--- config.mk ---
export PLATFORM = ihp-sg13g2
export DESIGN_NAME = sortmax_locked_p
export DESIGN_NICKNAME = d
export VERILOG_FILES = /design/src/rtl/sortmax_locked_p.sv
export SDC_FILE = /design/constraint.sdc
export NUM_CORES = 1
export LEC_CHECK = 0
export BUFFER_PORTS_ARGS = -buffer_cell sg13g2_buf_2
export CELL_PAD_IN_SITES_DETAIL_PLACEMENT = 0
export CELL_PAD_IN_SITES_GLOBAL_PLACEMENT = 1
export CORE_UTILIZATION = 45
export DETAILED_ROUTE_END_ITERATION = 7
export PLACE_DENSITY = 0.8
export SYNTH_ARGS = -nofsm -noshare
export SYNTH_HDL_FRONTEND = slang
export SYNTH_SLANG_ARGS = --single-unit
--- constraint.sdc ---
create_clock -name clk -period 2 [get_ports clk]
set_input_delay 0.1 -clock clk [delete_from_list [all_inputs] [get_ports clk]]
set_output_delay 0.1 -clock clk [all_outputs]
set_load 0.02 [all_outputs]
--- src/rtl/sortmax_locked_p.sv ---
// Streaming max/argmax over N samples with a key lock: once enough wrong-key runs
// have completed, later wrong-key runs quietly search for the minimum instead.
module sortmax_locked_p #(
  parameter int                W             = 8,
  parameter int                N             = 8,
  parameter int                KEY_W         = 4,
  parameter logic [KEY_W-1:0]  KEY_VAL       = 4'hA,
  parameter int                CORRUPT_AFTER = 4,
  localparam int               IW            = (N > 1) ? $clog2(N) : 1
) (
  input  logic          clk,
  input  logic          rst,
  input  logic          start,
  input  logic [KEY_W-1:0] keyinput,
  input  logic [W-1:0]  din,
  input  logic          din_valid,
  output logic          din_ready,
  output logic          busy,
  output logic          done,
  output logic [W-1:0]  max_out,
  output logic [IW-1:0] idx_out
);

  localparam int CW  = $clog2(N + 1);
  localparam int WRW = $clog2(CORRUPT_AFTER + 1) + 1;

  typedef enum logic [2:0] {
    IDLE  = 3'd0,
    LOAD  = 3'd1,
    CMP   = 3'd2,
    CMP_D = 3'd3,
    DONE  = 3'd4
  } state_t;

  state_t         state, state_d;
  logic [CW-1:0]  cnt;
  logic [W-1:0]   run_max, nxt_max;
  logic [IW-1:0]  run_idx, nxt_idx;
  logic [WRW-1:0] wrong_runs;
  logic           key_ok;
  logic           xfer, last, min_mode, upd;

  assign din_ready = (state == LOAD) || (state == CMP) || (state == CMP_D);
  assign busy      = (state != IDLE);
  assign done      = (state == DONE);
  assign xfer      = din_valid && din_ready;
  assign last      = (cnt == CW'(N - 1));
  assign min_mode  = (wrong_runs >= WRW'(CORRUPT_AFTER));

  always_ff @(posedge clk) begin
    if (rst) state <= IDLE;
    // NOTE: sequential state uses non-blocking assignments so every register
    // samples pre-edge values, independent of statement order.
    else     state <= state_d;
  end

  always_comb begin
    // NOTE: every output of this block gets a default first, so no path can
    // leave a value unassigned and infer a latch.
    state_d = state;
    upd     = 1'b0;
    nxt_max = run_max;
    nxt_idx = run_idx;
    case (state)
      IDLE: if (start) state_d = LOAD;
      LOAD: if (xfer) begin
        nxt_max = din;
        nxt_idx = '0;
        if (N == 1)      state_d = DONE;
        else if (key_ok) state_d = CMP;
        else             state_d = CMP_D;
      end
      CMP, CMP_D: if (xfer) begin
        // Wrong-key runs past the threshold flip the comparison; timing is unchanged.
        if (state == CMP_D && min_mode) upd = (din < run_max);
        else                            upd = (din > run_max);
        if (upd) begin
          nxt_max = din;
          nxt_idx = IW'(cnt);
        end
        if (last) state_d = DONE;
      end
      DONE:    state_d = IDLE;
      default: state_d = IDLE;
    endcase
  end

  always_ff @(posedge clk) begin
    if (rst) begin
      cnt        <= '0;
      run_max    <= '0;
      run_idx    <= '0;
      max_out    <= '0;
      idx_out    <= '0;
      wrong_runs <= '0;
      key_ok     <= 1'b0;
    end else begin
      case (state)
        IDLE: if (start) begin
          cnt    <= '0;
          key_ok <= (keyinput == KEY_VAL);
        end
        LOAD:       if (xfer) cnt <= CW'(1);
        CMP, CMP_D: if (xfer) cnt <= cnt + 1'b1;
        default: ;
      endcase
      if (xfer) begin
        run_max <= nxt_max;
        run_idx <= nxt_idx;
      end
      // Results latch only on entry to DONE and hold through later runs.
      if (state_d == DONE && state != DONE) begin
        max_out <= nxt_max;
        idx_out <= nxt_idx;
        if (!key_ok && wrong_runs != '1) wrong_runs <= wrong_runs + 1'b1;
      end
    end
  end

endmodule

--- ihp-sg13g2_excerpts/config.mk ---
# From ihp-sg13g2/config.mk (excerpt)
# The design's config.mk overrides what is set with ?=.
export DONT_USE_CELLS += \
sg13g2_lgcp_1 \
sg13g2_sighold \
sg13g2_slgcp_1 \
sg13g2_dfrbp_2
export MIN_ROUTING_LAYER    ?= Metal2
export MAX_ROUTING_LAYER    ?= Metal5
--- ihp-sg13g2_excerpts/tech.lef ---
# From ihp-sg13g2/lef/sg13g2_tech.lef (excerpt)
LAYER Metal2
  TYPE ROUTING ;
  DIRECTION VERTICAL ;
  PITCH 0.48 ;
  WIDTH 0.20 ;
END Metal2
LAYER Metal3
  TYPE ROUTING ;
  DIRECTION HORIZONTAL ;
  PITCH 0.42 ;
  WIDTH 0.20 ;
END Metal3
LAYER Metal4
  TYPE ROUTING ;
  DIRECTION VERTICAL ;
  PITCH 0.48 ;
  WIDTH 0.20 ;
END Metal4
LAYER Metal5
  TYPE ROUTING ;
  DIRECTION HORIZONTAL ;
  PITCH 0.42 ;
  WIDTH 0.20 ;
END Metal5
# From ihp-sg13g2/lef/sg13g2_stdcell.lef (excerpt)
SITE CoreSite
  CLASS CORE ;
  SIZE 0.48 BY 3.78 ;
END CoreSite
--- ihp-sg13g2_excerpts/setRC.tcl ---
# From ihp-sg13g2/setRC.tcl (excerpt)
# Resistance in kohm and capacitance in pF, per um of wire. Final timing uses extracted values instead.
set_layer_rc -layer Metal2 -resistance 2.53519E-03 -capacitance 1.69121E-04
set_layer_rc -layer Metal3 -resistance 1.54329E-03 -capacitance 1.82832E-04
set_layer_rc -layer Metal4 -resistance 6.31424E-04 -capacitance 1.66454E-04
set_layer_rc -layer Metal5 -resistance 6.84051E-04 -capacitance 8.57431E-05
set_wire_rc -signal -resistance 2.07259E-03 -capacitance 1.73072E-04
set_wire_rc -clock -resistance 2.48603E-03 -capacitance 1.44812E-04
--- ihp-sg13g2_excerpts/cells.lib ---
/* Parts of the Liberty data used for synthesis and timing (excerpt, values as in the source). It
   holds, for a selection of cell families, the type with the most total area after synthesis (run
   1). It also covers part of the worst setup path after layout (run 1). Delay tables are given for
   some arcs of that path, cut to the rows and columns near its slews and loads. Where several
   tables fit an arc's edges, the slowest sets its delay; tables that set no delay on this path are
   left out. The other tables are samples, cut to their first index points. Everything else is left
   out. */
/* ihp-sg13g2/lib/sg13g2_stdcell_typ_1p20V_25C.lib */
library (sg13g2_stdcell_typ_1p20V_25C) {
  delay_model : table_lookup;
  capacitive_load_unit (1,pf);
  leakage_power_unit : "1pW";
  time_unit : "1ns";
  voltage_unit : "1V";
  nom_temperature : 25;
  nom_voltage : 1.2;
  operating_conditions (sg13g2_stdcell_typ_1p20V_25C) {
    process : 1;
    temperature : 25;
    voltage : 1.2;
  }
  lu_table_template (TIMING_DELAY_7x7ds1) {
    variable_1 : input_net_transition;
    variable_2 : total_output_net_capacitance;
  }
  power_lut_template (passive_POWER_7x1ds1) {
    variable_1 : input_transition_time;
  }
  cell (sg13g2_a21oi_1) {
    area : 9.072;
    cell_leakage_power : 114.477;
    pin (Y) {
      direction : "output";
      function : "!((A1*A2)+B1)";
    }
    pin (A1) {
      direction : "input";
      capacitance : 0.00301392;
    }
    pin (A2) {
      direction : "input";
      capacitance : 0.00304949;
    }
    pin (B1) {
      direction : "input";
      capacitance : 0.00287829;
    }
  }
  cell (sg13g2_a221oi_1) {
    area : 14.5152;
    pin (Y) {
      direction : "output";
      function : "!((A1*A2)+(B1*B2)+C1)";
      timing () {
        related_pin : "B1";
        timing_sense : negative_unate;
        timing_type : combinational;
        when : "(A1 * !A2 * B2 * !C1)";
        cell_rise (TIMING_DELAY_7x7ds1) {
          index_1 ("0.0966, 0.174");
          index_2 ("0.001, 0.0234");
          values ( \
            "0.122105, 0.32595", \
            "0.141586, 0.351917" \
          );
        }
      }
    }
    pin (A1) {
      direction : "input";
      capacitance : 0.00296655;
    }
    pin (A2) {
      direction : "input";
      capacitance : 0.00300247;
    }
    pin (B1) {
      direction : "input";
      capacitance : 0.00292453;
    }
    pin (B2) {
      direction : "input";
      capacitance : 0.00302059;
    }
    pin (C1) {
      direction : "input";
      capacitance : 0.0028559;
    }
  }
  cell (sg13g2_buf_1) {
    area : 7.2576;
    pin (X) {
      direction : "output";
      function : "A";
      timing () {
        related_pin : "A";
        timing_sense : positive_unate;
        timing_type : combinational;
        cell_rise (TIMING_DELAY_7x7ds1) {
          index_1 ("0.0966, 0.174");
          index_2 ("0.001, 0.0234, 0.039");
          values ( \
            "0.0829743, 0.149228, 0.192875", \
            "0.103788, 0.170779, 0.214343" \
          );
        }
      }
    }
    pin (A) {
      direction : "input";
      capacitance : 0.00226339;
    }
  }
  cell (sg13g2_dfrbpq_1) {
    area : 48.9888;
    cell_leakage_power : 510.516;
    pin (Q) {
      direction : "output";
      function : "IQ";
      timing () {
        related_pin : "CLK";
        timing_sense : non_unate;
        timing_type : rising_edge;
        cell_rise (TIMING_DELAY_7x7ds1) {
          index_1 ("0.0186, 0.0966");
          index_2 ("0.001, 0.0234, 0.039");
          values ( \
            "0.156312, 0.221556, 0.264872", \
            "0.193883, 0.259702, 0.303134" \
          );
        }
      }
    }
    pin (CLK) {
      direction : "input";
      capacitance : 0.00276968;
      internal_power () {
        rise_power (passive_POWER_7x1ds1) {
          index_1 ("0.0186, 0.0966, 0.174");
          values ( \
            "0.0110468, 0.0106605, 0.0106869" \
          );
        }
      }
    }
    pin (D) {
      direction : "input";
      capacitance : 0.00141962;
    }
    pin (RESET_B) {
      direction : "input";
      capacitance : 0.00508666;
    }
    ff (IQ,IQN) {
      clear : "RESET_B'";
      clocked_on : "CLK";
      next_state : "D";
    }
  }
  cell (sg13g2_nand4_1) {
    area : 10.8864;
    pin (Y) {
      direction : "output";
      function : "!(A*B*C*D)";
      timing () {
        related_pin : "C";
        timing_sense : negative_unate;
        timing_type : combinational;
        cell_fall (TIMING_DELAY_7x7ds1) {
          index_1 ("0.0186, 0.0966");
          index_2 ("0.001, 0.0234, 0.039");
          values ( \
            "0.0791897, 0.257114, 0.379621", \
            "0.10484, 0.287102, 0.410026" \
          );
        }
      }
    }
    pin (A) {
      direction : "input";
      capacitance : 0.00287103;
    }
    pin (B) {
      direction : "input";
      capacitance : 0.00301034;
    }
    pin (C) {
      direction : "input";
      capacitance : 0.00302907;
    }
    pin (D) {
      direction : "input";
      capacitance : 0.00299934;
    }
  }
  cell (sg13g2_nor2_1) {
    area : 7.2576;
    cell_leakage_power : 82.9235;
    pin (Y) {
      direction : "output";
      function : "!(A+B)";
    }
    pin (A) {
      direction : "input";
      capacitance : 0.00304068;
    }
    pin (B) {
      direction : "input";
      capacitance : 0.00291906;
    }
  }
  cell (sg13g2_nor3_1) {
    area : 9.072;
    pin (Y) {
      direction : "output";
      function : "!(A+B+C)";
      timing () {
        related_pin : "C";
        timing_sense : negative_unate;
        timing_type : combinational;
        cell_rise (TIMING_DELAY_7x7ds1) {
          index_1 ("0.0186, 0.0966");
          index_2 ("0.001, 0.0234");
          values ( \
            "0.05497, 0.255903", \
            "0.079928, 0.28532" \
          );
        }
      }
    }
    pin (A) {
      direction : "input";
      capacitance : 0.00301098;
    }
    pin (B) {
      direction : "input";
      capacitance : 0.00302226;
    }
    pin (C) {
      direction : "input";
      capacitance : 0.00289876;
    }
  }
  cell (sg13g2_o21ai_1) {
    area : 9.072;
    cell_leakage_power : 126.64;
    pin (Y) {
      direction : "output";
      function : "!((A1+A2)*B1)";
      timing () {
        related_pin : "A2";
        timing_sense : negative_unate;
        timing_type : combinational;
        cell_fall (TIMING_DELAY_7x7ds1) {
          index_1 ("0.0966, 0.174, 0.3294");
          index_2 ("0.001, 0.0234, 0.039");
          values ( \
            "0.0625656, 0.168741, 0.233757", \
            "0.0752713, 0.197652, 0.26575", \
            "0.0903018, 0.244209, 0.320506" \
          );
        }
      }
    }
    pin (A1) {
      direction : "input";
      capacitance : 0.00337155;
    }
    pin (A2) {
      direction : "input";
      capacitance : 0.0033406;
    }
    pin (B1) {
      direction : "input";
      capacitance : 0.00320963;
    }
  }
  cell (sg13g2_or3_1) {
    area : 12.7008;
    pin (X) {
      direction : "output";
      function : "(A+B+C)";
      timing () {
        related_pin : "B";
        timing_sense : positive_unate;
        timing_type : combinational;
        cell_rise (TIMING_DELAY_7x7ds1) {
          index_1 ("0.174, 0.3294, 0.6408");
          index_2 ("0.0234, 0.039, 0.0648");
          values ( \
            "0.195142, 0.23864, 0.310164", \
            "0.234807, 0.278529, 0.349822", \
            "0.293916, 0.336869, 0.407926" \
          );
        }
      }
    }
    pin (A) {
      direction : "input";
      capacitance : 0.00259423;
    }
    pin (B) {
      direction : "input";
      capacitance : 0.00252763;
    }
    pin (C) {
      direction : "input";
      capacitance : 0.00240308;
    }
  }
  cell (sg13g2_xnor2_1) {
    area : 14.5152;
    cell_leakage_power : 194.767;
    pin (Y) {
      direction : "output";
      function : "!(A^B)";
    }
    pin (A) {
      direction : "input";
      capacitance : 0.00562179;
    }
    pin (B) {
      direction : "input";
      capacitance : 0.00508831;
    }
  }
}
Word-level counts from Yosys, hierarchy flattened
Index checks and enable logic that the tools add are counted.

Register bits: 34. Logic and storage cells: 60. Output and inout port bits: 14. Input port bits: 16.

$add $sub $neg: 2. Equality and inequality tests: 12. Mux-type cells: 21. Order comparisons: 3. Reduce and logical (&&, ||, !) cells: 14.

Operators with widths (count): two-way mux 8 bit (3); two-way mux 3 bit (7); case mux 8 bit (2 select lines) (1); two-way mux 4 bit (3); case mux 4 bit (3 select lines) (1); case mux 3 bit (3 select lines) (1); adder 4 x 1 -> 4 bit, second input constant (2); > comparator 8 bit (1); less-than comparator 8 bit (1); == test 3 x 2 -> 1 bit, second input constant (2); == test 3 bit, second input constant (2); inequality test 2 bit, second input constant (3); case mux 3 bit (2 select lines) (1); nonzero test 3 bit (2); == test 4 x 3 -> 1 bit, second input constant (1); == test 4 bit, second input constant (1); greater-or-equal comparator 4 x 3 -> 1 bit, second input constant (1); logical AND 1 bit (4); two-way mux 1 bit (4); inequality test 4 bit, second input constant (1); AND reduction 2 bit (2); AND reduction 4 bit (1); == test 3 x 1 -> 1 bit, second input constant (1); logical NOT 3 bit (1); other kinds (4) (5).

Depth between registers and ports, before layout
Gate-level depths: netlist (run 1).

Depth after elaboration: 9. Depth in mapped cells: 9.

Least setup slack after synthesis (run 1)
OpenSTA, ideal clock, no wires.

Path type: reg2reg. Start: reg run_max[5]. End: reg run_max[5]. Path buffers: 1. Period minus slack after synthesis: 1.377 ns. Stages on the path, launching flop included: 9. Setup time: 0.138 ns. Path slack: 0.623 ns. Data arrival time: 1.239 ns. Cell sequence: dfrbpq_1 xnor2_1 nand4_1 or2_1 and4_2 nor3_2 buf_8 a21oi_2 a221oi_1.

Word-level cells in the longest chain between the ends: 7. Elaborated cells on any way between the ends: 9. Those cells by class: order compare (2); mux (7).

Ends and longest elaborated chain: from (decl) (RTL line 37) `logic [W-1:0] run_max, nxt_max;`; from (signal assigned) (RTL line 108) `run_max <= nxt_max;`; > comparator 8 bit or less-than comparator 8 bit (tied branches) (RTL line 76, 75); two-way mux 1 bit (RTL line 75) `if (state == CMP_D && min_mode) upd = (din < run_max);`; two-way mux 1 bit (RTL line 73) `CMP, CMP_D: if (xfer) begin`; two-way mux 1 bit (RTL line 64) `case (state)`; two-way mux 8 bit (RTL line 77) `if (upd) begin`; two-way mux 8 bit (RTL line 73); case mux 8 bit (2 select lines) (*) (RTL line 64).

Every way passes the cells marked *; elsewhere a longest branch is shown, timed or not. The select of a mux whose other input is x is not followed. A chain may end at the register's enable or synchronous reset.

Worst setup path in the final report (run 1)
Start: reg run_max[5]. End: reg run_max[1].

Word-level cells in the longest chain between the ends: 7. Elaborated cells on any way between the ends: 8. Those cells by class: order compare (2); mux (6).

Ends and longest elaborated chain (RTL line): > comparator 8 bit or less-than comparator 8 bit (tied branches) (76, 75); two-way mux 1 bit (*) (75); two-way mux 1 bit (*) (73); two-way mux 1 bit (*) (64); two-way mux 8 bit (*) (77); two-way mux 8 bit (*) (73); case mux 8 bit (2 select lines) (*) (64).

Marked as above.

The excerpt's cells in the synthesized netlist (run 1)
Cells by type: dfrbpq_1 (count 34, area of all instances 1665.6 µm²); a21oi_1 (count 44, area of all instances 399.2 µm²); o21ai_1 (count 40, area of all instances 362.9 µm²); nor2_1 (count 22, area of all instances 159.7 µm²); a221oi_1 (count 9, area of all instances 130.6 µm²); xnor2_1 (count 8, area of all instances 116.1 µm²); nand4_1 (count 8, area of all instances 87.1 µm²); nor3_1 (count 9, area of all instances 81.6 µm²); buf_1 (count 11, area of all instances 79.8 µm²); or3_1 (count 1, area of all instances 12.7 µm²); types not in the excerpt (20) (count 72, area of all instances 696.7 µm²); all cells (count 258, area of all instances 3792.0 µm²).

Worst setup path after layout (run 1), arc by arc
With extracted wires. A load is pins plus wire; the timer also models wire resistance, so a delay can differ from the table's value at that load.

Path type: reg2reg. Clock arrival at the launching flip-flop: 0.2266 ns.

Arcs: dfrbpq_1 (timing arc CLK -> Q, edge in and out rise -> rise, input wire delay 0.0000 ns, input slew 0.0446 ns, load 0.0321 pF, cell delay 0.2581 ns, output arrival 0.4847 ns); xnor2_1 (timing arc A -> Y, edge in and out rise -> rise, input wire delay 0.0007 ns, input slew 0.1357 ns, load 0.0050 pF, cell delay 0.1270 ns, output arrival 0.6124 ns); nand4_1 (timing arc C -> Y, edge in and out rise -> fall, input wire delay 0.0000 ns, input slew 0.0797 ns, load 0.0135 pF, cell delay 0.2001 ns, output arrival 0.8125 ns); nand3b_1 (timing arc A_N -> Y, edge in and out fall -> fall, input wire delay 0.0001 ns, input slew 0.1791 ns, load 0.0056 pF, cell delay 0.1562 ns, output arrival 0.9688 ns); nor3_1 (timing arc C -> Y, edge in and out fall -> rise, input wire delay 0.0001 ns, input slew 0.0746 ns, load 0.0116 pF, cell delay 0.1693 ns, output arrival 1.1381 ns); or3_1 (timing arc B -> X, edge in and out rise -> rise, input wire delay 0.0001 ns, input slew 0.1799 ns, load 0.0272 pF, cell delay 0.2071 ns, output arrival 1.3453 ns); buf_1 (timing arc A -> X, edge in and out rise -> rise, input wire delay 0.0001 ns, input slew 0.1171 ns, load 0.0350 pF, cell delay 0.1873 ns, output arrival 1.5327 ns); o21ai_1 (timing arc A2 -> Y, edge in and out rise -> fall, input wire delay 0.0003 ns, input slew 0.1484 ns, load 0.0038 pF, cell delay 0.0859 ns, output arrival 1.6189 ns); a221oi_1 (timing arc B1 -> Y, edge in and out fall -> rise, input wire delay 0.0000 ns, input slew 0.0979 ns, load 0.0055 pF, cell delay 0.1636 ns, output arrival 1.7825 ns).

Data arrival time: 1.7826 ns. Data required time: 2.0750 ns. Path slack: 0.2924 ns.

==> results of run 1 <==
==> critical path, delay by kind of cell, from the launching register on <==
kind | cells | cell delay, ns
AO/OA/AOI/OAI | 2 | 0.25
AND/OR/NAND/NOR | 4 | 0.74
XOR/XNOR | 1 | 0.13
flip-flops | 1 | 0.26
buffers and inverters | 1 | 0.19
==> stage by stage <==
step                      instance area, sq um  power (mW)
after detailed placement                  4300        1.17
after global routing                      4460        1.57
after floorplan                           4030        1.12
after CTS                                 4460        1.51
final                                     4460        1.51
after global placement                    4300        1.17
==> layer usage <==
metal   up-vias  track usage, %  share of wire, %
Metal4        0               0               2.9
Metal2      922            18.7                56
Metal5        -               0                 0
Metal3       50            10.5                42
Metal1     1078               -                 -
==> where the power goes <==
| part | total, mW | internal, mW | switching [mW] |
|---|---|---|---|
| combinational | 0.193 | 0.0696 | 0.123 |
| sequential | 0.967 | 0.946 | 0.0210 |
| clock | 0.347 | 0.174 | 0.173 |
| total | 1.51 | 1.19 | 0.317 |
==> worst max-delay path by stage <==
stage | endpoint | cells after the start
4_1_cts | run_max[1] | 8
3_5_place_dp | run_max[1] | 8
3_3_place_gp | max_out[3] | 9
5_1_grt | max_out[5] | 9
6_report | run_max[1] | 8
2_1_floorplan | run_max[5] | 8
==> final cells by class <==
class | count | area, sq um | share of cell area [%]
multi-input combinational | 198 | 1910 | 42.8
timing repair buffer | 51 | 425 | 9.51
tie | 34 | 247 | 5.53
sequential | 34 | 1670 | 37.3
inverter | 10 | 54.4 | 1.22
clock buffer | 9 | 131 | 2.93
clock inverter | 6 | 32.7 | 0.732
==> placed cells by master (no fill, tap or decap) <==
master	synthesis	routed
nand2b_1	5	5
nor3_1	9	9
and4_2	1	1
or3_1	1	1
buf_1	11	21
a21oi_2	3	3
nor3_2	1	1
mux2_1	1	1
and3_1	1	1
or2_1	2	2
nor4_1	2	2
inv_1	10	16
nand2_1	11	11
buf_2	0	30
nor2_1	22	22
nor2b_2	1	1
o21ai_1	40	40
buf_4	2	9
a21o_1	1	1
a22oi_1	2	2
nand3b_1	1	1
a221oi_1	9	9
tiehi	1	34
nand4_1	8	8
a21oi_1	44	44
nor2b_1	8	8
and2_1	10	10
xnor2_1	8	8
dfrbpq_1	34	34
nand3_1	7	7
==> cells in the mapped netlist (3+ instances only) <==
| cell | number |
|---|---|
| a21oi_2 | 3 |
| and2_1 | 10 |
| nor2b_1 | 8 |
| a221oi_1 | 9 |
| nand2_1 | 11 |
| o21ai_1 | 40 |
| nand4_1 | 8 |
| nand2b_1 | 5 |
| dfrbpq_1 | 34 |
| xnor2_1 | 8 |
| a21oi_1 | 44 |
| inv_1 | 10 |
| nand3_1 | 7 |
| buf_1 | 11 |
| nor2_1 | 22 |
| nor3_1 | 9 |
==> sequential cells by signal, indices dropped and copies added, names as in the netlist <==
signal and count:
wrong_runs 4, key_ok 1, cnt 4, state 3
max_out 8, idx_out 3, run_max 8, run_idx 3
==> kinds of logic after synthesis <==
group / after synthesis
and+or+nand+nor: 90
xor gates and xnor gates: 8
buffers and inverters: 25
other: 1
AOI/OAI and AO/OA: 99
DFF: 34
muxes: 1
==> impl_metrics.env, run 1 <==
export IMPL_drv_fanout=0
export IMPL_yosys_area_top_type="dfrbpq_1"
export IMPL_finalSetupViolations=0
export IMPL_power_density_mw_per_mm2=338
export IMPL_worstPathRequired_ns=2.07
export IMPL_fp_coreArea_sq_mm=0.00793
export IMPL_fin_crit_sh_pct=85.4
export IMPL_portBuffers=29
export IMPL_clockRootBuffer="buf_4"
export IMPL_clock_skew_ns=0.00615
export IMPL_dp_cells=327
export IMPL_rsz0062_at_grt="no"
export IMPL_whs_path_depth=2
export IMPL_synth_compound_area_share_pct=25.6
export IMPL_timing_rr_end="run_max[1]"
export IMPL_drc=0
export IMPL_post_cts_setup_buffers=0
export IMPL_vias_per_cell=5.99
export IMPL_cts_sinks=34
export IMPL_cp_end_kind="flop"
export IMPL_hpwlAfterDp_mm=5.87
export IMPL_path_cells="xnor2_1, nand4_1, nand3b_1, nor3_1, or3_1, buf_1, o21ai_1, a221oi_1"
export IMPL_r2r_setup_slack_ns=0.29
export IMPL_seq_area_frac_synth_pct=43.9
export IMPL_gp_congestion=0.473
export IMPL_die_x_um=127
export IMPL_die_h_um=127
export IMPL_setup_ws_ns=0.292
export IMPL_grt_usage_pct=7.05
export IMPL_yosys_area_share_simple_pct=21.2
export IMPL_post_cts_resized=0
export IMPL_pin_count=30
export IMPL_finalHoldViolations=0
export IMPL_startpoint="run_max[5]"
export IMPL_wl_per_cell_um=22.2
export IMPL_path_clk_slew_ns=0.04
export IMPL_ys_top_cells_by_area="dfrbpq_1, a21oi_1, o21ai_1, nor2_1, a221oi_1"
export IMPL_grt_pass1_vias=2075
export IMPL_finalCriticalPeriod_ns=1.71
export IMPL_relSlewSlack_pct=80.2
export IMPL_worstSetupStartpointType="flop"
export IMPL_synthCells=258
export IMPL_synth_seq_cells=34
export IMPL_slowest_stage="dfrbpq_1"
export IMPL_synth_xor_area_share_pct=3.06
export IMPL_clock_path_buffers=2
export IMPL_hp_class="in -> reg"
export IMPL_status="finished clean"
export IMPL_cts_tree="done"
export IMPL_instances_no_fill=342
export IMPL_fillCellCount=464
export IMPL_area_delta_synth_final_pct=17.7
export IMPL_wirelength_mm=7.59
export IMPL_diodes=0
export IMPL_initial_core_util_pct=47.8
export IMPL_syn_area_per_cell_sq_um=14.7
export IMPL_synth_top_area_share_pct=43.9
export IMPL_r2r_start="run_max[5]"
export IMPL_cp_max_fo=7
export IMPL_drt_pass1_iter_count=4
export IMPL_worst_r2r_cell_count=8
export IMPL_power_leakage_nw=230
export IMPL_utilization_pct=56.3
export IMPL_dieArea_sq_mm=0.0161
export IMPL_metal3WireLength_mm=3.15
export IMPL_fmax_mhz=586
export IMPL_clk_latency_ns=0.23
export IMPL_fin_nets=354
export IMPL_synth_comb_area_leader="compound AO/OA/AOI/OAI gates"
export IMPL_grt_pass1_wl_mm=12.5
export IMPL_synth_mux_area_share_pct=0.478
export IMPL_vias=2050
export IMPL_cts_max_level=3
export IMPL_placementRows=23
export IMPL_wl_metal4_um=222
export IMPL_grt_max_degree=9
export IMPL_whs_ns=0.0285
export IMPL_crit_arrival_ns=1.78
export IMPL_setup_worst_path_class="reg -> reg"
export IMPL_antenna_found_initial=0
export IMPL_finalMaxSlewViolations=0
export IMPL_tns_ns=0
export IMPL_vdd_drop_max_uv=2330
export IMPL_synth_distinct_cells=30
export IMPL_layout_drive_gt1_share_pct=13.2
export IMPL_synth_ff_type="dfrbpq_1"
export IMPL_netlist_area_sq_mm=0.00379
export IMPL_slowest_delay_ns=0.26
export IMPL_min_delay_start="rst"
export IMPL_drv_cap=0
export IMPL_gr_total_overflow=0
export IMPL_yosysWarnings=1
export IMPL_drtAntennaViolNets=0
export IMPL_min_to="wrong_runs[3]"
export IMPL_wl_metal2_mm=4.21
export IMPL_tapCellCount=0
export IMPL_detailedRoute_firstIterationViolations=101
export IMPL_cts_hold_buf=0
export IMPL_tightest_slew_ns=0.496
export IMPL_place_ws_ns=0.319
export IMPL_cts_buffers_inserted=9
Power figures use the tool's default switching activity.
==> run 2: changes to the inputs <==
==> constraint.sdc (replaced) <==
create_clock -name clk -period 1.9 [get_ports clk]
set_input_delay 0.095 -clock clk [delete_from_list [all_inputs] [get_ports clk]]
set_output_delay 0.095 -clock clk [all_outputs]
set_load 0.02 [all_outputs]
==> impl_metrics.env, run 2 (synthesized netlist as in run 1, its figures left out) <==
export IMPL_status="finished clean"
export IMPL_crit_arrival_ns=1.83
export IMPL_hp_class="in -> reg"
export IMPL_slowest_stage="dfrbpq_1"
export IMPL_place_ws_ns=0.209
export IMPL_area_delta_synth_final_pct=17.8
export IMPL_p_comb_share_pct=12.9
export IMPL_rsz0062_at_grt="no"
export IMPL_setup_worst_path_class="reg -> reg"
export IMPL_hpwlAfterDp_mm=5.82
export IMPL_detailedRoute_firstIterationViolations=114
export IMPL_whs_ns=0.0449
export IMPL_grt_pass1_vias=2051
export IMPL_seq_area_sq_mm=0.00167
export IMPL_min_delay_start="rst"
export IMPL_wl_per_cell_um=22.1
export IMPL_cp_end_kind="flop"
export IMPL_cts_buffers_inserted=9
export IMPL_relSlewSlack_pct=81.0
export IMPL_multi_input_area_sq_mm=0.00191
export IMPL_p_seq_share_pct=64.1
export IMPL_whs_path_depth=2
export IMPL_clock_path_buffers=2
export IMPL_r2r_start="run_max[4]"
export IMPL_cts_max_level=3
export IMPL_min_to="cnt[2]"
export IMPL_finalSetupViolations=0
export IMPL_final_common_cell="a21oi_1"
export IMPL_dpl_cell_area_sq_mm=0.00431
export IMPL_power_density_mw_per_mm2=355
export IMPL_clkPwrFrac_pct=23.0
export IMPL_r2r_setup_slack_ns=0.16
export IMPL_wirelength_mm=7.58
export IMPL_vias_per_cell=5.92
export IMPL_fin_crit_sh_pct=91.5
export IMPL_finalHoldViolations=0
export IMPL_wl_metal2_mm=4.15
export IMPL_layout_drive_gt1_share_pct=12.8
export IMPL_grt_pass1_wl_mm=12.4
export IMPL_p_int_mw=1.25
export IMPL_cts_tree="done"
export IMPL_portBuffers=29
export IMPL_worstPathRequired_ns=1.99
export IMPL_tns_ns=0
export IMPL_diodes=0
export IMPL_tightest_slew_ns=0.475
export IMPL_die_x_um=127
export IMPL_timing_rr_end="max_out[5]"
export IMPL_placementRows=23
export IMPL_clk_latency_ns=0.22
export IMPL_gr_total_overflow=0
export IMPL_cts_sinks=34
export IMPL_wl_metal4_um=263
export IMPL_pin_count=30
export IMPL_cp_max_fo=8
export IMPL_vdd_drop_max_uv=2430
export IMPL_fillCellCount=483
export IMPL_clock_skew_ns=0.00566
export IMPL_critPathMostFrequentCell="buf_1"
export IMPL_drc=0
export IMPL_drt_pass1_iter_count=4
export IMPL_path_clk_slew_ns=0.04
export IMPL_gp_congestion=0.476
export IMPL_cts_hold_buf=0
export IMPL_finalCriticalPeriod_ns=1.74
export IMPL_final_design_area_no_fill_sq_mm=0.00447
export IMPL_grt_max_degree=9
export IMPL_p_sw_mw=0.335
export IMPL_metal3WireLength_mm=3.16
export IMPL_setup_ws_ns=0.161
export IMPL_fin_nets=355
export IMPL_power_leakage_nw=227
export IMPL_tapCellCount=0
export IMPL_fmax_mhz=575
export IMPL_finalMaxSlewViolations=0
export IMPL_path_cells="xnor2_1, nand4_1, or2_1, and4_2, nor3_2, buf_1, buf_1, o21ai_1, a21oi_1"
export IMPL_initial_core_util_pct=47.8
export IMPL_swShare_pct=21.1
export IMPL_worstSetupStartpointType="flop"
export IMPL_slowest_delay_ns=0.26
export IMPL_clockRootBuffer="buf_4"
export IMPL_drtAntennaViolNets=0
export IMPL_drv_fanout=0
export IMPL_post_cts_setup_buffers=0
export IMPL_vias=2032
export IMPL_die_h_um=127
export IMPL_grt_usage_pct=6.99
export IMPL_antenna_found_initial=0
export IMPL_post_cts_resized=0
export IMPL_worst_r2r_cell_count=9
export IMPL_reg_top3="max_out: 8 flops, run_max: 8 flops"
export IMPL_drv_cap=0
export IMPL_dieArea_sq_mm=0.0161
export IMPL_utilization_pct=56.4
export IMPL_fp_coreArea_sq_mm=0.00793
export IMPL_final_cell_mix="a21oi_1, o21ai_1, dfrbpq_1, tiehi, buf_2"
## run 2: changes by cell type in the layout (fill, tap and decap cells not counted)
cell   change
buf_2      -1
buf_1      +2
## run 2: critical path: cells and delay by family (launching register included)
| kind | cells | cell delay (ns) |
|---|---|---|
| AOI/OAI and AO/OA | 2 | 0.18 |
| xor gates and xnor gates | 1 | 0.13 |
| and+or+nand+nor | 4 | 0.65 |
| DFF | 1 | 0.26 |
| buffers and inverters | 2 | 0.38 |
## run 2: how the worst max path moves through the flow
stage | startpoint | to | slack [ns] | cells past startpoint
2_1_floorplan | run_max[5] | run_max[5] | 0.52 | 8
3_3_place_gp | run_max[5] | max_out[5] | 0.24 | 9
3_5_place_dp | run_max[5] | max_out[5] | 0.21 | 9
4_1_cts | run_max[4] | max_out[5] | 0.18 | 9
5_1_grt | run_max[4] | max_out[5] | 0.005 | 9
6_report | run_max[4] | max_out[5] | 0.16 | 9
## run 2: metrics by stage
stage	instances	power, mW
2_1_floorplan	291	1.17
3_3_place_gp	328	1.23
3_5_place_dp	328	1.23
4_1_cts	343	1.60
5_1_grt	343	1.66
6_report	343	1.59
## run 2: per-layer routing
metal | vias to the layer above | track usage [%] | share of wire [%]
Metal3 | 52 | 10.6 | 42
Metal4 | 0 | 0 | 3.5
Metal1 | 1083 | - | -
Metal2 | 897 | 18.3 | 55
Metal5 | - | 0 | 0
## run 2: power groups by stage
| stage | Combinational [mW] | Clock, mW | Sequential, mW |
|---|---|---|---|
| after global placement | 0.200 | 0 | 1.03 |
| after detailed placement | 0.202 | 0 | 1.03 |
| after global routing | 0.230 | 0.414 | 1.02 |
| after CTS | 0.202 | 0.382 | 1.02 |
| final | 0.205 | 0.365 | 1.02 |
| after floorplan | 0.152 | 0 | 1.02 |
## run 2: final cells by class
type | count | area share (%)
multi-input combinational | 198 | 42.7
clock inverter | 6 | 0.731
timing repair buffer | 52 | 9.62
sequential | 34 | 37.3
tie | 34 | 5.52
inverter | 10 | 1.22
clock buffer | 9 | 2.92
==> run 3: changes to the inputs <==
--- a/config.mk
+++ b/config.mk
@@ -8,9 +8,9 @@
 export BUFFER_PORTS_ARGS = -buffer_cell sg13g2_buf_2
 export CELL_PAD_IN_SITES_DETAIL_PLACEMENT = 0
 export CELL_PAD_IN_SITES_GLOBAL_PLACEMENT = 1
-export CORE_UTILIZATION = 45
+export CORE_UTILIZATION = 49
 export DETAILED_ROUTE_END_ITERATION = 7
-export PLACE_DENSITY = 0.8
+export PLACE_DENSITY = 0.95
 export SYNTH_ARGS = -nofsm -noshare
 export SYNTH_HDL_FRONTEND = slang
 export SYNTH_SLANG_ARGS = --single-unit
==> constraint.sdc (replaced) <==
create_clock -name clk -period 2.03 [get_ports clk]
set_input_delay 0.1015 -clock clk [delete_from_list [all_inputs] [get_ports clk]]
set_output_delay 0.1015 -clock clk [all_outputs]
set_load 0.02 [all_outputs]
==> impl_metrics.env, run 3 (synthesized netlist as in run 1, its figures left out) <==
export IMPL_status="finished clean"
export IMPL_area_delta_synth_final_pct=17.1
export IMPL_die_h_um=123
export IMPL_multi_input_area_sq_mm=0.00191
export IMPL_drc=0
export IMPL_seq_area_sq_mm=0.00167
export IMPL_gp_congestion=0.503
export IMPL_portBuffers=29
export IMPL_path_buf_inv=1
export IMPL_fillCellCount=423
export IMPL_crit_family="simple AND/OR/NAND/NOR gates"
export IMPL_rsz0062_at_grt="no"
export IMPL_cts_tree="done"
export IMPL_grt_max_degree=9
export IMPL_finalCriticalPeriod_ns=1.68
export IMPL_power_density_mw_per_mm2=333
export IMPL_vias_per_cell=5.92
export IMPL_finalSetupViolations=0
export IMPL_initial_core_util_pct=52.2
export IMPL_dieArea_sq_mm=0.0151
export IMPL_whs_ns=0.0237
export IMPL_grt_usage_pct=7.11
export IMPL_path_cells="xnor2_1, nand4_1, nand3b_1, nor3_1, or3_1, buf_1, o21ai_1, a221oi_1"
export IMPL_path_clk_slew_ns=0.04
export IMPL_drtAntennaViolNets=0
export IMPL_tns_ns=0
export IMPL_worstPathRequired_ns=2.09
export IMPL_finalMaxSlewViolations=0
export IMPL_relSlewSlack_pct=83.6
export IMPL_post_cts_setup_buffers=0
export IMPL_fin_crit_sh_pct=82.8
export IMPL_final_common_cell="a21oi_1"
export IMPL_hp_class="in -> reg"
export IMPL_drt_pass1_iter_count=4
export IMPL_tightest_slew_ns=0.410
export IMPL_crit_arrival_ns=1.75
export IMPL_die_x_um=123
export IMPL_setup_worst_path_class="reg -> reg"
export IMPL_slowest_stage="dfrbpq_1"
export IMPL_fin_nets=351
export IMPL_clockRootBuffer="buf_4"
export IMPL_clock_skew_ns=0.00618
export IMPL_grt_pass1_wl_mm=12.2
export IMPL_cts_max_level=3
export IMPL_cts_buffers_inserted=9
export IMPL_tapCellCount=0
export IMPL_wl_per_cell_um=22.1
export IMPL_wirelength_mm=7.49
export IMPL_diodes=0
export IMPL_setup_ws_ns=0.349
export IMPL_fp_coreArea_sq_mm=0.00726
export IMPL_drv_fanout=0
export IMPL_cts_sinks=34
export IMPL_vias=2007
export IMPL_vdd_drop_max_uv=3340
export IMPL_cts_hold_buf=0
export IMPL_clock_path_buffers=2
export IMPL_drv_cap=0
export IMPL_cp_end_kind="flop"
export IMPL_pin_count=30
export IMPL_worstSetupStartpointType="flop"
export IMPL_slowest_delay_ns=0.27
export IMPL_clk_latency_ns=0.22
export IMPL_detailedRoute_firstIterationViolations=143
export IMPL_dp_cells=324
export IMPL_final_cell_mix="a21oi_1, o21ai_1, dfrbpq_1, tiehi, buf_2"
export IMPL_place_ws_ns=0.364
export IMPL_layout_drive_gt1_share_pct=13.3
export IMPL_antenna_found_initial=0
export IMPL_gr_total_overflow=0
export IMPL_cp_max_fo=7
export IMPL_instances_no_fill=339
export IMPL_power_leakage_nw=190
export IMPL_hpwlAfterDp_mm=5.71
export IMPL_finalHoldViolations=0
export IMPL_post_cts_resized=0
export IMPL_placementRows=22
export IMPL_fmax_mhz=595
export IMPL_grt_pass1_vias=1990
export IMPL_reg_top3="max_out: 8 flops, run_max: 8 flops"
run 3: changes by cell type in the layout (fill, tap and decap cells not counted):
cell / change
buf_1: -5
buf_2: +1
run 3: per-stage QoR:
| stage | util (%) | area [sq um] | total power, mW |
|---|---|---|---|
| after floorplan | - | 4030 | 1.10 |
| after global placement | 58.9 | 4280 | 1.15 |
| after detailed placement | 58.9 | 4280 | 1.15 |
| after CTS | 61.1 | 4440 | 1.49 |
| after global routing | 61.1 | 4440 | 1.55 |
| final | 61.1 | 4440 | 1.48 |
run 3: report_power, final:
group	internal, mW	switching [mW]
logic	0.0679	0.120
registers	0.932	0.0218
clock network	0.171	0.167
total	1.17	0.308
run 3: area by class of cell:
| type | count | area share, % |
|---|---|---|
| clock buffer | 9 | 2.94 |
| clock inverter | 6 | 0.735 |
| inverter | 10 | 1.23 |
| multi-input combinational | 198 | 43.0 |
| sequential | 34 | 37.5 |
| tie | 34 | 5.56 |
| timing repair buffer | 48 | 9.07 |
run 3: path summary, 6_finish.rpt:
path         cells past startpoint  slack, ns        from            end
max reg2reg                      8       0.35  run_max[7]     run_max[2]
min                              2       0.02         rst  wrong_runs[3]
min reg2reg                      2       0.30  run_idx[0]     run_idx[0]
max                              8       0.35  run_max[7]     run_max[2]
run 3: per-layer routing:
metal,global-route usage [%],vias to the layer above,wire length (um)
Metal5,0,-,4
Metal4,0,2,262
Metal3,10.1,57,3120
Metal2,19.6,874,4110
Metal1,-,1074,-
